## src/rtl/cnt_mod_down_ld.sv

```systemverilog
// Loadable modulo-N down counter/timer with free-run or one-shot mode.
// Borrow output allows cascading digits; Done pulses once on one-shot completion.
module cnt_mod_down_ld #(
    parameter int unsigned BUS_SIZE = 4,
    parameter int unsigned MODULO   = 10,
    parameter int unsigned CLK_POL  = 1
) (
    input  logic                Clk,
    input  logic                nRst,
    input  logic                En,
    input  logic                Load,
    input  logic [BUS_SIZE-1:0] D,
    input  logic                Start,
    input  logic                Stop,
    input  logic                Wrap,
    output logic [BUS_SIZE-1:0] Q,
    output logic                Bo,
    output logic                Busy,
    output logic                Done
);

    typedef enum logic [1:0] {StIdle, StRun, StDone} state_e;

    localparam logic [BUS_SIZE-1:0] QMax = BUS_SIZE'(MODULO - 1);

    state_e              r_state, w_state_nxt;
    logic [BUS_SIZE-1:0] r_q, w_q_nxt;
    logic                w_clk;
    logic                w_q_zero;

    // Falling-edge operation is obtained by inverting the clock into a single register bank.
    assign w_clk    = (CLK_POL != 0) ? Clk : ~Clk;
    assign w_q_zero = (r_q == '0);

    always_ff @(posedge w_clk or negedge nRst) begin
        if (!nRst) begin
            r_state <= StIdle;
            r_q     <= '0;
        end else begin
            r_state <= w_state_nxt;
            r_q     <= w_q_nxt;
        end
    end

    always_comb begin
        w_state_nxt = r_state;
        w_q_nxt     = r_q;
        if (Load) begin
            w_q_nxt = (D > QMax) ? QMax : D;
            if (r_state == StDone) begin
                w_state_nxt = StIdle;
            end
        end else begin
            unique case (r_state)
                StIdle: begin
                    if (Start) begin
                        w_state_nxt = StRun;
                    end
                end
                StRun: begin
                    if (Stop) begin
                        w_state_nxt = StIdle;
                    end else if (En) begin
                        if (!w_q_zero) begin
                            w_q_nxt = r_q - BUS_SIZE'(1);
                        end else if (Wrap) begin
                            w_q_nxt = QMax;
                        end else begin
                            w_state_nxt = StDone;
                        end
                    end
                end
                StDone: begin
                    w_state_nxt = StIdle;
                end
                default: begin
                    w_state_nxt = StIdle;
                end
            endcase
        end
    end

    assign Q    = r_q;
    assign Busy = (r_state == StRun);
    assign Done = (r_state == StDone);
    // Same-cycle borrow so the next digit steps on the same edge as this one wraps.
    assign Bo   = Busy & En & w_q_zero & ~Load & ~Stop;

endmodule

```

## config.mk

```make
export PLATFORM = ihp-sg13g2
export DESIGN_NAME = cnt_mod_down_ld
export DESIGN_NICKNAME = d
export VERILOG_FILES = /design/src/rtl/cnt_mod_down_ld.sv
export SDC_FILE = /design/constraint.sdc
export NUM_CORES = 1
export LEC_CHECK = 0
export BUFFER_PORTS_ARGS = -buffer_cell sg13g2_buf_2
export CORE_AREA = 20 20 83 86
export DETAILED_ROUTE_END_ITERATION = 16
export DIE_AREA = 0 0 103 106
export HOLD_SLACK_MARGIN = 0.15
export SKIP_LAST_GASP = 1
export SLEW_MARGIN = 20
export SYNTH_ARGS = -nofsm -noshare
export SYNTH_HDL_FRONTEND = slang
export SYNTH_SLANG_ARGS = --single-unit
```

## constraint.sdc

```tcl
create_clock -name Clk -period 2.3 [get_ports Clk]
set_clock_uncertainty 0.05 [all_clocks]
set_input_delay 0.23 -clock Clk [delete_from_list [all_inputs] [get_ports Clk]]
set_output_delay 0.23 -clock Clk [all_outputs]
set_load 0.005 [all_outputs]
```

After elaboration in Yosys (flattened, before gate mapping)

Index checks and enable logic that the tools add are counted.

Add/sub/neg operators: 1
Multipliers: 0
Div/mod/pow operators: 0
Order comparisons: 1
Equality and inequality tests: 9
Shift operators: 0
Multiplexer cells: 15
Bitwise logic cells: 6
Reductions and logical operators: 6

Operator list:

| kind                                                  | count |
|---|---|
| 2-to-1 mux 4 bit                                      | 7 |
| 2-to-1 mux 2 bit                                      | 7 |
| != test 4 bit (second input constant)                 | 2 |
| != test 3 bit (second input constant)                 | 2 |
| AND reduction 5 bit                                   | 1 |
| bitwise AND 1 bit                                     | 4 |
| greater-than comparator 4 bit (second input constant) | 1 |
| zero test 4 bit                                       | 1 |
| != test 4 x 3 -> 1 bit (second input constant)        | 1 |
| one-hot mux 2 bit (2 select lines)                    | 1 |
| AND reduction 4 bit                                   | 1 |
| nonzero test 2 bit                                    | 2 |
| subtractor 4 x 1 -> 4 bit (second input constant)     | 1 |
| equality test 2 x 1 -> 1 bit (second input constant)  | 1 |
| equality test 2 bit (second input constant)           | 1 |
| zero test 2 bit                                       | 1 |
| != test 2 x 1 -> 1 bit (second input constant)        | 1 |
| != test 2 bit (second input constant)                 | 1 |
| NOT 1 bit                                             | 2 |

Flip-flop bits (word level): 6
Latch bits: 0
Memory bits (writable): 0
Bits in read-only memories: 0
Bits of input ports: 11
Memories kept: 0

Longest topological paths before layout

Gate-level depths: netlist of the first run.

Depth in word-level cells: 6
Depth in mapped cells: 4
Gate-level depth less buffers: 4

Worst setup path after synthesis of the first run

OpenSTA, ideal clock, no wires.

Kind: register to register
Start: register r_state[0]
End: register r_q[3], in the netlist Q[3]
Arrival time: 0.731 ns
Required time: 2.128 ns
Setup slack: 1.398 ns
Cell stages (with the launch flop): 5
Path buffers: 0
Clock period less this slack: 0.902 ns
Path through: dfrbpq_1 > nor2b_2 > nand4_1 > mux2_1 > mux2_1

Longest elaborated chain between the ends: 3

RTL lines:

| what                          | line | source |
|---|---|---|
| start, declared               | 26   | `state_e r_state, w_state_nxt;` |
| start signal, assigned        | 37   | `r_state <= StIdle;` |
| start signal, assigned        | 40   | `r_state <= w_state_nxt;` |
| equality test 2 x 1 -> 1 bit  | n/a  |  |
| named net Busy                | 18   | `output logic Busy,` |
| nonzero test 2 bit (no line)  | n/a  |  |
| AND reduction 4 bit (no line) | n/a  |  |
| end signal, assigned          | 41   | `r_q <= w_q_nxt;` |
| end, declared                 | 27   | `logic [BUS_SIZE-1:0] r_q, w_q_nxt;` |

The timed path passes the listed nets, and every way through them passes these cells.
A chain may end at the register's enable or synchronous reset.

Worst setup path after layout of the first run

Start: register r_state[0]
End: output port Bo

Longest elaborated chain between the ends: 5

RTL lines:

| what                            | line | source |
|---|---|---|
| equality test 2 x 1 -> 1 bit    | 84   | `assign Busy = (r_state == StRun);` |
| bitwise AND 1 bit (4 in series) | 87   | `assign Bo = Busy & En & w_q_zero & ~Load & ~Stop;` |
| end, declared                   | 17   | `output logic Bo,` |

Every way passes these cells.

==> results of run 1 <==
[final cells by class]
class / count / area share
clock buffers: 3 / 0.0313
repair buffers: 18 / 0.185
flip-flops and latches: 6 / 0.338
inverters: 3 / 0.0188
multi-input cells: 35 / 0.427
[worst max-delay path by stage]
stage	cells after the start	endpoint	slack, ps	startpoint
finish	4	Bo	1100	r_state[0]
global route	4	Bo	980	r_state[0]
CTS	4	Bo	1090	r_state[0]
detailed placement	5	Bo	1230	En
global placement	5	Bo	1250	En
floorplan	4	Q[3]	1400	r_state[0]
[per-layer routing]
| layer | vias to the layer above | part of all wire |
|---|---|---|
| Metal1 | 203 | - |
| Metal5 | - | 0 |
| Metal3 | 4 | 0.51 |
| Metal2 | 151 | 0.48 |
| Metal4 | 0 | 0.0068 |
[worst min-delay path, stage by stage]
cell and delay (ps):
buf_2 60, nand3b_1 40, o21ai_1 40
[cells in the final DEF, fill, tap and decap left out, drive strengths merged, types with 2 or more instances in the layout]
cell    instances
dfrbpq          6
mux2            4
buf            21
or2             2
nand2           3
nand2b          3
nand3           2
o21ai           4
a21oi           3
inv             3
nor2b           5
nand3b          3
nor4            2
[state kept, by name (all words and copies together), names as in the netlist]
signal   flops
Q            4
r_state      2
[through the flow]
step           cells  hold slack [ps]  instance area, µm²
2_1_floorplan     45              251                 689
3_3_place_gp      62              262                 844
3_5_place_dp      62              272                 844
4_1_cts           65              209                 871
5_1_grt           65              197                 871
6_report          65              212                 871
[report_power, final]
part | switching, µW | internal (µW)
clock network | 23.7 | 25.6
logic | 23.5 | 27.8
registers | 7.42 | 154
[cell families (layout without fill, tap and decap cells)]
logic type	Yosys count	in the layout	synth area share
compound gates	8	8	0.108
simple gates	23	23	0.326
mux	4	4	0.105
buf+inv	4	24	0.0342
flops	6	6	0.426
==> summary.md, run 1 <==
| Metric | Value |
|---|---|
| Worst hold path class | `input port to register` |
| First-pass GRT wire length | `2410 µm` |
| Max VDD drop | `0.955 mV` |
| Placement Setup Slack | `1230 ps` |
| Largest area contributor in the netlist | `dfrbpq_1` |
| Arr. time, crit path | `between 900 and 1000 ps` |
| Busiest grt layer | `Metal2` |
| Row cnt | `16` |
| Net Count, Synth | `56` |
| Fill cell count | `around 280` |
| WL Metal2 | `780 µm` |
| Worst slew pin tran | `268 ps` |
| GRT Util Overall | `0.0221` |
| Most common cell in the netlist | `dfrbpq_1` |
| Vias | `358` |
| Vias per cell | `5.51` |
| Post-CTS setup buffers | `0` |
| Largest net degree at the start of global routing | `8` |
| Reg2reg path depth | `4` |
| DP HPWL | `between 1000 and 1500 µm` |
| DRT antenna net count | `0` |
| CTS tree | `built` |
| Cell count after synthesis | `45` |
| Max stage delay on crit path | `220 ps` |
| Grt Metal2 use | `0.0455` |
| # Taps | `0` |
| Worst r2r src | `r_state[0]` |
| CTS Root Cell | `buf_2` |
| Worst setup EP type | `primary output` |
| Synth cell count leaders | `6 x dfrbpq_1, 4 x mux2_1, 4 x o21ai_1` |
| Final worst slack | `between 1000 and 1500 ps` |
| Most used DFF post-synth | `dfrbpq_1` |
| Reg clk slew, reported paths | `40 ps` |
| Worst Path Buf+Inv | `1` |
| Final nets | `78` |
| Die height | `106 µm` |
| R2R Setup Slk | `1300 ps` |
| Router iterations before antenna repair | `4` |
| Final period utilization | `0.524` |
| Wire per inst | `24.9 µm` |
| Max_cap viols | `0` |
| Max-fanout violation count | `0` |
| Routed Metal4 length | `11 µm` |
| I/O pins | `18` |
| Minimum clock period after layout | `1200 ps` |
| Initial antenna violation count | `0` |
| Total CTS buffers | `3` |
| CP Launch Type | `register` |
| FF+latch count, synth | `6` |
| Footprint of the multi-input gates | `between 300 and 400 µm²` |
| Routed wl Metal3 | `828 µm` |
| Total grt overflow | `0` |
| Port bufs | `17` |
| Min-Delay Endpoint | `Q[1]` |
| Hold Fails Final Rpt | `0` |
| Outcome | `finished clean` |
| Leakage Power | `0.183 µW` |
| Number of global-route vias before repair | `408` |
| Synth Area per Inst | `15.3 µm²` |
| Slowest stage cell on the critical path | `dfrbpq_1` |
| Clk sinks | `6` |
| Family with the most delay on the worst path | `simple AND/OR/NAND/NOR gates` |
| Grt Metal4 use | `0` |
| Setup CP Type | `register to primary output` |
| Post-cts sizing count | `0` |
| CTS max path bufs | `2` |
| Top post-synthesis cells by area | `dfrbpq_1 43%, mux2_1 11%, nand3b_1 5.5%` |
| Register Area | `294 µm²` |
| Synth Warn # | `1` |
| Worst slew margin | `0.893` |
| Fin util | `0.231` |
| TNS Setup | `0 ps` |
| Clk Latency, worst-skew pair | `140 ps` |
| Distinct cell type count of the synthesized netlist | `18` |
| Die width | `103 µm` |
| Max-slew violations | `0` |
| Placer Congestion | `0.508` |
| Hold path depth | `3` |
| DRC Markers | `0` |
| Hold Startpoint | `D[1]` |
| Post-Syn Area | `689 µm²` |
| Layout area overhead | `26.3%` |
| Maximum net fanout on the critical path | `6` |
| Initial core utilization | `0.183` |
| Peak Freq | `830 MHz` |
| DR iter-0 viols | `15` |
| H-tree depth | `1` |
| Die area | `10900 µm²` |
| Cts hold-fix bufs | `0` |
| DRT Wirelength | `1620 µm` |
| Seq/Total Area, Yosys | `0.426` |
| Proportion of layout cells with a drive suffix above 1 | `0.338` |
| Metal3 Usage GRT | `0.0428` |
| Top-area cell type share of the netlist area | `0.426` |
| Core ar. | `3770 µm²` |
| RSZ-0062 raised after global routing | `no` |
| R2r endpoint | `Q[3]` |
| Crit path cell chain | `nor2b_2 -> nand3_1 -> nor3_1 -> buf_2` |
| Final Setup Violations | `0` |
| Power density over the cells | `301 nW/µm²` |
| Worst EP required | `2020 ps` |
| N_diodes | `0` |
| Final Power | `around 260 µW` |
Note: power is estimated with default switching activity, not from simulation.
==> run 2, diff against run 1 <==
ABC_AREA = 1   (was unset)
clock period = 1.3 ns   (was 2.3 ns; I/O delays follow)
==> run 2 against run 1 <==
Die area did not move. Largest cell class unchanged. Design area rose by 13%. Largest power group unchanged. Setup slack got worse by 810 ps.
==> summary.md, run 2 <==
| Metric | Value |
|---|---|
| Outcome | `finished clean` |
| Peak Freq | `983 MHz` |
| Post-cts sizing count | `0 (unchanged)` |
| Distinct cell type count of the synthesized netlist | `20 (+2)` |
| Grt Metal2 use | `0.0533 (+0.00782)` |
| Wire per inst | `20.7 µm (-17%)` |
| Post-CTS setup buffers | `0 (unchanged)` |
| Number of global-route vias before repair | `471 (+15%)` |
| Max_cap viols | `0 (unchanged)` |
| Leakage Power | `0.176 µW (-3.6%)` |
| Largest area contributor in the netlist | `dfrbpq_1` |
| Fin util | `0.262 (+0.0308)` |
| Max FFs per register | `4 (unchanged)` |
| Max-fanout violation count | `0 (unchanged)` |
| Worst slew margin | `0.937 (+0.0443)` |
| N_diodes | `0 (unchanged)` |
| Top-area cell type share of the netlist area | `0.365 (-0.0615)` |
| Largest net degree at the start of global routing | `9 (+1)` |
| Final Power | `685 µW (+160%)` |
| Worst hold path class | `input port to asynchronous set/reset pin` |
| Worst EP required | `1120 ps (-900 ps)` |
| I/O pins | `18 (unchanged)` |
| Synth Warn # | `1 (unchanged)` |
| Final nets | `97 (+24%)` |
| Busiest grt layer | `Metal2` |
| Arr. time, crit path | `840 ps (-80 ps)` |
| Most common cell after layout, fill and taps aside | `buf_2` |
| Most used DFF post-synth | `dfrbpq_1` |
| Commonest cells after routing, fill and taps aside | `20 x buf_2, 16 x nand2_1, 8 x inv_1` |
| Reg clk slew, reported paths | `40 ps (about the same)` |
| Max VDD drop | `2.38 mV (+150%)` |
| Slowest stage cell on the critical path | `dfrbpq_1` |
| Setup CP Type | `register to primary output` |
| Die area | `10900 µm² (unchanged)` |
| GRT Util Overall | `0.0243 (+0.00222)` |
| Initial core utilization | `0.213 (+0.0308)` |
| Max stage delay on crit path | `230 ps (about the same)` |
| RSZ-0062 raised after global routing | `no` |
| Cts hold-fix bufs | `0 (unchanged)` |
| H-tree depth | `1 (unchanged)` |
| First-pass GRT wire length | `2840 µm (+18%)` |
| DRC Markers | `0 (unchanged)` |
| Seq/Total Area, Yosys | `0.365 (-0.0615)` |
| Power density over the cells | `694 nW/µm² (+130%)` |
| Top post-synthesis cells by area | `dfrbpq_1 36%, nand2_1 14%, nand3_1 5.6%` |
| DP HPWL | `1460 µm (+7.3%)` |
| Layout area overhead | `22.5%` |
| CP Launch Type | `register` |
| Die height | `106 µm (unchanged)` |
| Metal3 Usage GRT | `0.0448 (+0.00197)` |
| Net Count, Synth | `75 (+34%)` |
| Post-Syn Area | `806 µm² (+17%)` |
| Vias | `439 (+23%)` |
| Placer Congestion | `0.529 (+4.1%)` |
| FF+latch count, synth | `6 (unchanged)` |
| DR iter-0 viols | `18 (+3)` |
| Synth Area per Inst | `12.6 µm² (-18%)` |
| CTS Root Cell | `buf_2` |
| Minimum clock period after layout | `1020 ps` |
| Total CTS buffers | `3 (unchanged)` |
| Final Setup Violations | `0 (unchanged)` |
| Worst setup EP type | `primary output` |
| Die width | `103 µm (unchanged)` |
| Cell mode on critical path | `nor2_2` |
| TNS Setup | `0 ps (unchanged)` |
| DRT Wirelength | `1740 µm (+7.4%)` |
| Fill cell count | `274 (-0.72%)` |
| CTS tree | `built` |
| Clk sinks | `6 (unchanged)` |
| Vias per cell | `5.23 (-5.1%)` |
| DP Area | `960 µm² (+14%)` |
| Grt Metal4 use | `0 (unchanged)` |
| Max-slew violations | `0 (unchanged)` |
| Clk Latency, worst-skew pair | `140 ps (about the same)` |
| Router iterations before antenna repair | `4 (unchanged)` |
| Initial antenna violation count | `0 (unchanged)` |
| Synth cell count leaders | `16 x nand2_1, 8 x inv_1, 6 x dfrbpq_1, 5 x nand3_1` |
| Proportion of layout cells with a drive suffix above 1 | `0.357 (+0.0187)` |
| Hold Fails Final Rpt | `0 (unchanged)` |
| Port bufs | `17 (unchanged)` |
| Total grt overflow | `0 (unchanged)` |
| Final period utilization | `0.782` |
| # Taps | `0 (unchanged)` |
| Worst slew pin tran | `157 ps (-111 ps)` |
| DRT antenna net count | `0 (unchanged)` |
| Core ar. | `3770 µm² (unchanged)` |
| Cell area after layout | `987 µm² (+13%)` |
| CTS max path bufs | `2 (unchanged)` |
| Cell count after synthesis | `64 (+42%)` |
| Most common cell in the netlist | `nand2_1` |
| Maximum net fanout on the critical path | `6 (unchanged)` |
| Crit path cell chain | `nor2_2 -> nand2_2 -> nor2_2 -> and3_1 -> buf_2` |
| Row cnt | `16 (unchanged)` |
run 2: cell types whose count changed after synthesis, sizes merged, moves of 2 or more:
cell	previous run	this run
mux2	4	0
a21oi	3	1
or2	2	0
nand3b	3	1
xnor2	0	2
nor2b	5	0
inv	3	10
nand3	2	5
nor2	1	7
nand2	3	19
run 2: where the power goes:
part / internal [µW] / switching [µW]
clock: 45.2 / 38.6
combinational: 107 / 119
sequential: 328 / 47.7
run 2: cells by family (layout without fill, tap and decap cells):
family	after synthesis	count (layout)	share of synthesized area
compound gates	7	7	0.0855
xor+xnor	2	2	0.0360
buf+inv	10	30	0.0721
flops	6	6	0.365
simple gates	39	39	0.441
run 2: worst paths after layout:
check | from | endpoint | slack, ps | cells after the start
worst max-delay path | Q[0] | Bo | 280 | 5
worst max register to register | r_state[0] | Q[0] | 350 | 7
max in group asynchronous | nRst | Q[3] | 1010 | 1
worst min-delay path | nRst | Q[0] | 170 | 1
min in group Clk | Stop | r_state[1] | 190 | 4
worst min register to register | r_state[0] | r_state[0] | 290 | 2
run 2: area by class of cell:
type / count / area (µm²) / share of cell area
Timing Repair Buffer: 17 / 154 / 0.156
Clock buffer: 3 / 27.2 / 0.0276
Inverter: 10 / 58.1 / 0.0588
Multi-Input combinational cell: 48 / 454 / 0.460
Sequential cell: 6 / 294 / 0.298
run 2: stage by stage:
stage	hold WS (ps)	worst slack [ps]	instances
after floorplan	177	452	64
after global placement	274	388	81
after detailed placement	280	368	81
after CTS	165	269	84
after global routing	163	176	84
final	165	283	84
run 2: per-layer routing:
layer   vias up  wire length (µm)
Metal1      251                 -
Metal2      186               801
Metal3        2               934
Metal4        0                 3
Metal5        -                 0
run 2: critical path, delay by kind of cell, from the launching register on:
family | cells | cell delay (ps)
buffers and inverters | 1 | 80
DFF | 1 | 230
and+or+nand+nor | 4 | 400
==> run 3, diff against run 2 <==
clock period = 1 ns   (was 1.3 ns; I/O delays follow)
==> run 3 against run 2 <==
Non-clock buffer count rose by 7. Register-to-register slack got worse by 300 ps. Design area rose by 6.8%. Via count rose by 4.3%. Cell count rose by 8.3%. Combinational power rose by 44%. Clock power rose by 30%. Core utilization rose by 1.8 points. Setup slack got worse by 240 ps. Sequential cell count did not move. Worst hold slack got worse by 9.9 ps. Die area did not move. Largest power group unchanged.
==> summary.md, run 3 (synthesis results as in run 2) <==
| Metric | Value |
|---|---|
| Sw frac | `0.298 (-0.00166)` |
| Max VDD drop | `6.51 mV (+170%)` |
| Final period utilization | `0.960` |
| Die area | `10900 µm² (unchanged)` |
| Worst setup EP type | `primary output` |
| Maximum net fanout on the critical path | `5 (-1)` |
| Wire per inst | `19.5 µm (-5.8%)` |
| Final nets | `104 (+7.2%)` |
| Core ar. | `3770 µm² (unchanged)` |
| Peak Freq | `1040 MHz` |
| Die width | `103 µm (unchanged)` |
| Most common cell after layout, fill and taps aside | `buf_2` |
| CTS Root Cell | `buf_2` |
| DRT Wirelength | `1780 µm (+2.1%)` |
| CP Launch Type | `register` |
| Crit path cell chain | `nor2_2 -> nand2_2 -> nor2_2 -> and3_1 -> buf_2` |
| CTS tree | `built` |
| Max FFs per register | `4 (unchanged)` |
| Register Area | `298 µm² (+1.2%)` |
| N_diodes | `0 (unchanged)` |
| Switching pwr | `275 µW (+34%)` |
| Clk sinks | `6 (unchanged)` |
| Fill cell count | `270 (-1.5%)` |
| Worst Path Buf+Inv | `1 (unchanged)` |
| CTS max path bufs | `2 (unchanged)` |
| Proportion of layout cells with a drive suffix above 1 | `0.363 (+0.00549)` |
| DR iter-0 viols | `13 (-5)` |
| Family with the most delay on the worst path | `simple AND/OR/NAND/NOR gates` |
| Vias per cell | `5.03 (-3.7%)` |
| DRT antenna net count | `0 (unchanged)` |
| Max-fanout violation count | `0 (unchanged)` |
| P_int | `648 µW (+35%)` |
| Hold Fails Final Rpt | `0 (unchanged)` |
| Commonest cells after routing, fill and taps aside | `20 x buf_2, 15 x nand2_1, 8 x inv_1` |
| Clock power frac | `0.118 (-0.005)` |
| Cell mode on critical path | `nor2_2` |
| Grt Metal2 use | `0.0547 (+0.00138)` |
| Worst hold path class | `input port to register` |
| Max-slew violations | `0 (unchanged)` |
| Metal3 Usage GRT | `0.0444 (-0.000329)` |
| Vias | `458 (+4.3%)` |
| Worst slew pin tran | `159 ps (+1.63 ps)` |
| Row cnt | `16 (unchanged)` |
| Total CTS buffers | `3 (unchanged)` |
| Max stage delay on crit path | `210 ps (-20 ps)` |
| Worst slew margin | `0.937 (about the same)` |
| Arr. time, crit path | `810 ps (-30 ps)` |
| Leakage Power | `0.173 µW (-1.7%)` |
| RSZ-0062 raised after global routing | `yes` |
| Post-Layout Cell Count | `91 (+8.3%)` |
| Busiest grt layer | `Metal2` |
| Router iterations before antenna repair | `3 (-1)` |
| Number of global-route vias before repair | `474 (+0.64%)` |
| H-tree depth | `1 (unchanged)` |
| Final Setup Violations | `0 (unchanged)` |
| Largest net degree at the start of global routing | `9 (unchanged)` |
| DP HPWL | `1460 µm (about the same)` |
| Clk Latency, worst-skew pair | `140 ps (about the same)` |
| DRC Markers | `0 (unchanged)` |
| Grt Metal4 use | `0 (unchanged)` |
| Initial core utilization | `0.213 (unchanged)` |
| Layout area overhead | `30.9%` |
| Power density over the cells | `876 nW/µm² (+26%)` |
| Port bufs | `17 (unchanged)` |
| Outcome | `finished clean` |
| Footprint of the multi-input gates | `457 µm² (+0.80%)` |
| Setup CP Type | `register to primary output` |
| Placed cells | `81 (unchanged)` |
| I/O pins | `18 (unchanged)` |
| Slowest stage cell on the critical path | `dfrbpq_2` |
| Minimum clock period after layout | `between 900 and 1000 ps` |
| GRT Util Overall | `0.0245 (+0.000193)` |
| Combinational share of power | `0.352 (+0.023)` |
| First-pass GRT wire length | `2840 µm (+0.28%)` |
| Worst EP required | `850 ps (-270 ps)` |
| Die height | `106 µm (unchanged)` |
| Sequential share of power | `0.530 (-0.018)` |
| Reg clk slew, reported paths | `40 ps (about the same)` |
| Initial antenna violation count | `0 (unchanged)` |
| Max_cap viols | `0 (unchanged)` |
| Total grt overflow | `0 (unchanged)` |
| Placer Congestion | `0.529 (about the same)` |
| # Taps | `0 (unchanged)` |
| TNS Setup | `0 ps (unchanged)` |
==> run 3: tightest hold or removal path, stage by stage <==
cell     delay (ps)
buf_2            60
nor4_2           50
nand3_1          50
nand2_1          50
==> run 3: area by class of cell <==
type,instances,share of cell area
clock buffers,3,0.0258
inverters,10,0.0551
multi-input cells,48,0.434
flip-flops and latches,6,0.282
repair buffers,24,0.203
==> run 3: final timing paths <==
kind	depth (start not counted)	start	endpoint	slack, ps
min in group asynchronous	2	nRst	Q[0]	490
hold reg to reg	2	Q[0]	Q[0]	280
hold / removal	4	Stop	r_state[1]	160
setup / recovery	5	Q[1]	Bo	40
max in group asynchronous	2	nRst	Q[3]	380
setup reg to reg	7	r_state[0]	Q[0]	50
==> run 3: power by group through the flow <==
stage | Combinational, µW | Clock [µW] | Sequential (µW)
after floorplan | 189 | 0 | 480
after global placement | 297 | 0 | 489
after detailed placement | 297 | 0 | 492
after CTS | 301 | 114 | 488
after global routing | 373 | 123 | 496
final | 325 | 109 | 489
==> run 3: metal layers <==
metal,wire length [µm],vias to the layer above
Metal1,-,265
Metal2,828,193
Metal5,0,-
Metal3,947,0
Metal4,0,0
==> run 3: repair_timing <==
item,in CTS,in global routing
gates resized for setup,0,3
hold endpoints to repair,6,0
hold buffers,1,0
setup buffers,0,6
endpoints found under the setup margin,0,7
==> run 3: through the flow <==
step / util / setup WS [ps] / power, µW / cell area, µm² / hold WS (ps)
after floorplan: - / 152 / 669 / 806 / 147
after global placement: 0.254 / 87.5 / 786 / 960 / 274
after detailed placement: 0.254 / 68.7 / 789 / 960 / 277
after CTS: 0.266 / 0.783 / 904 / 1000 / 159
after global routing: 0.279 / -42.5 / 991 / 1050 / 171
final: 0.279 / 39.7 / 924 / 1050 / 155
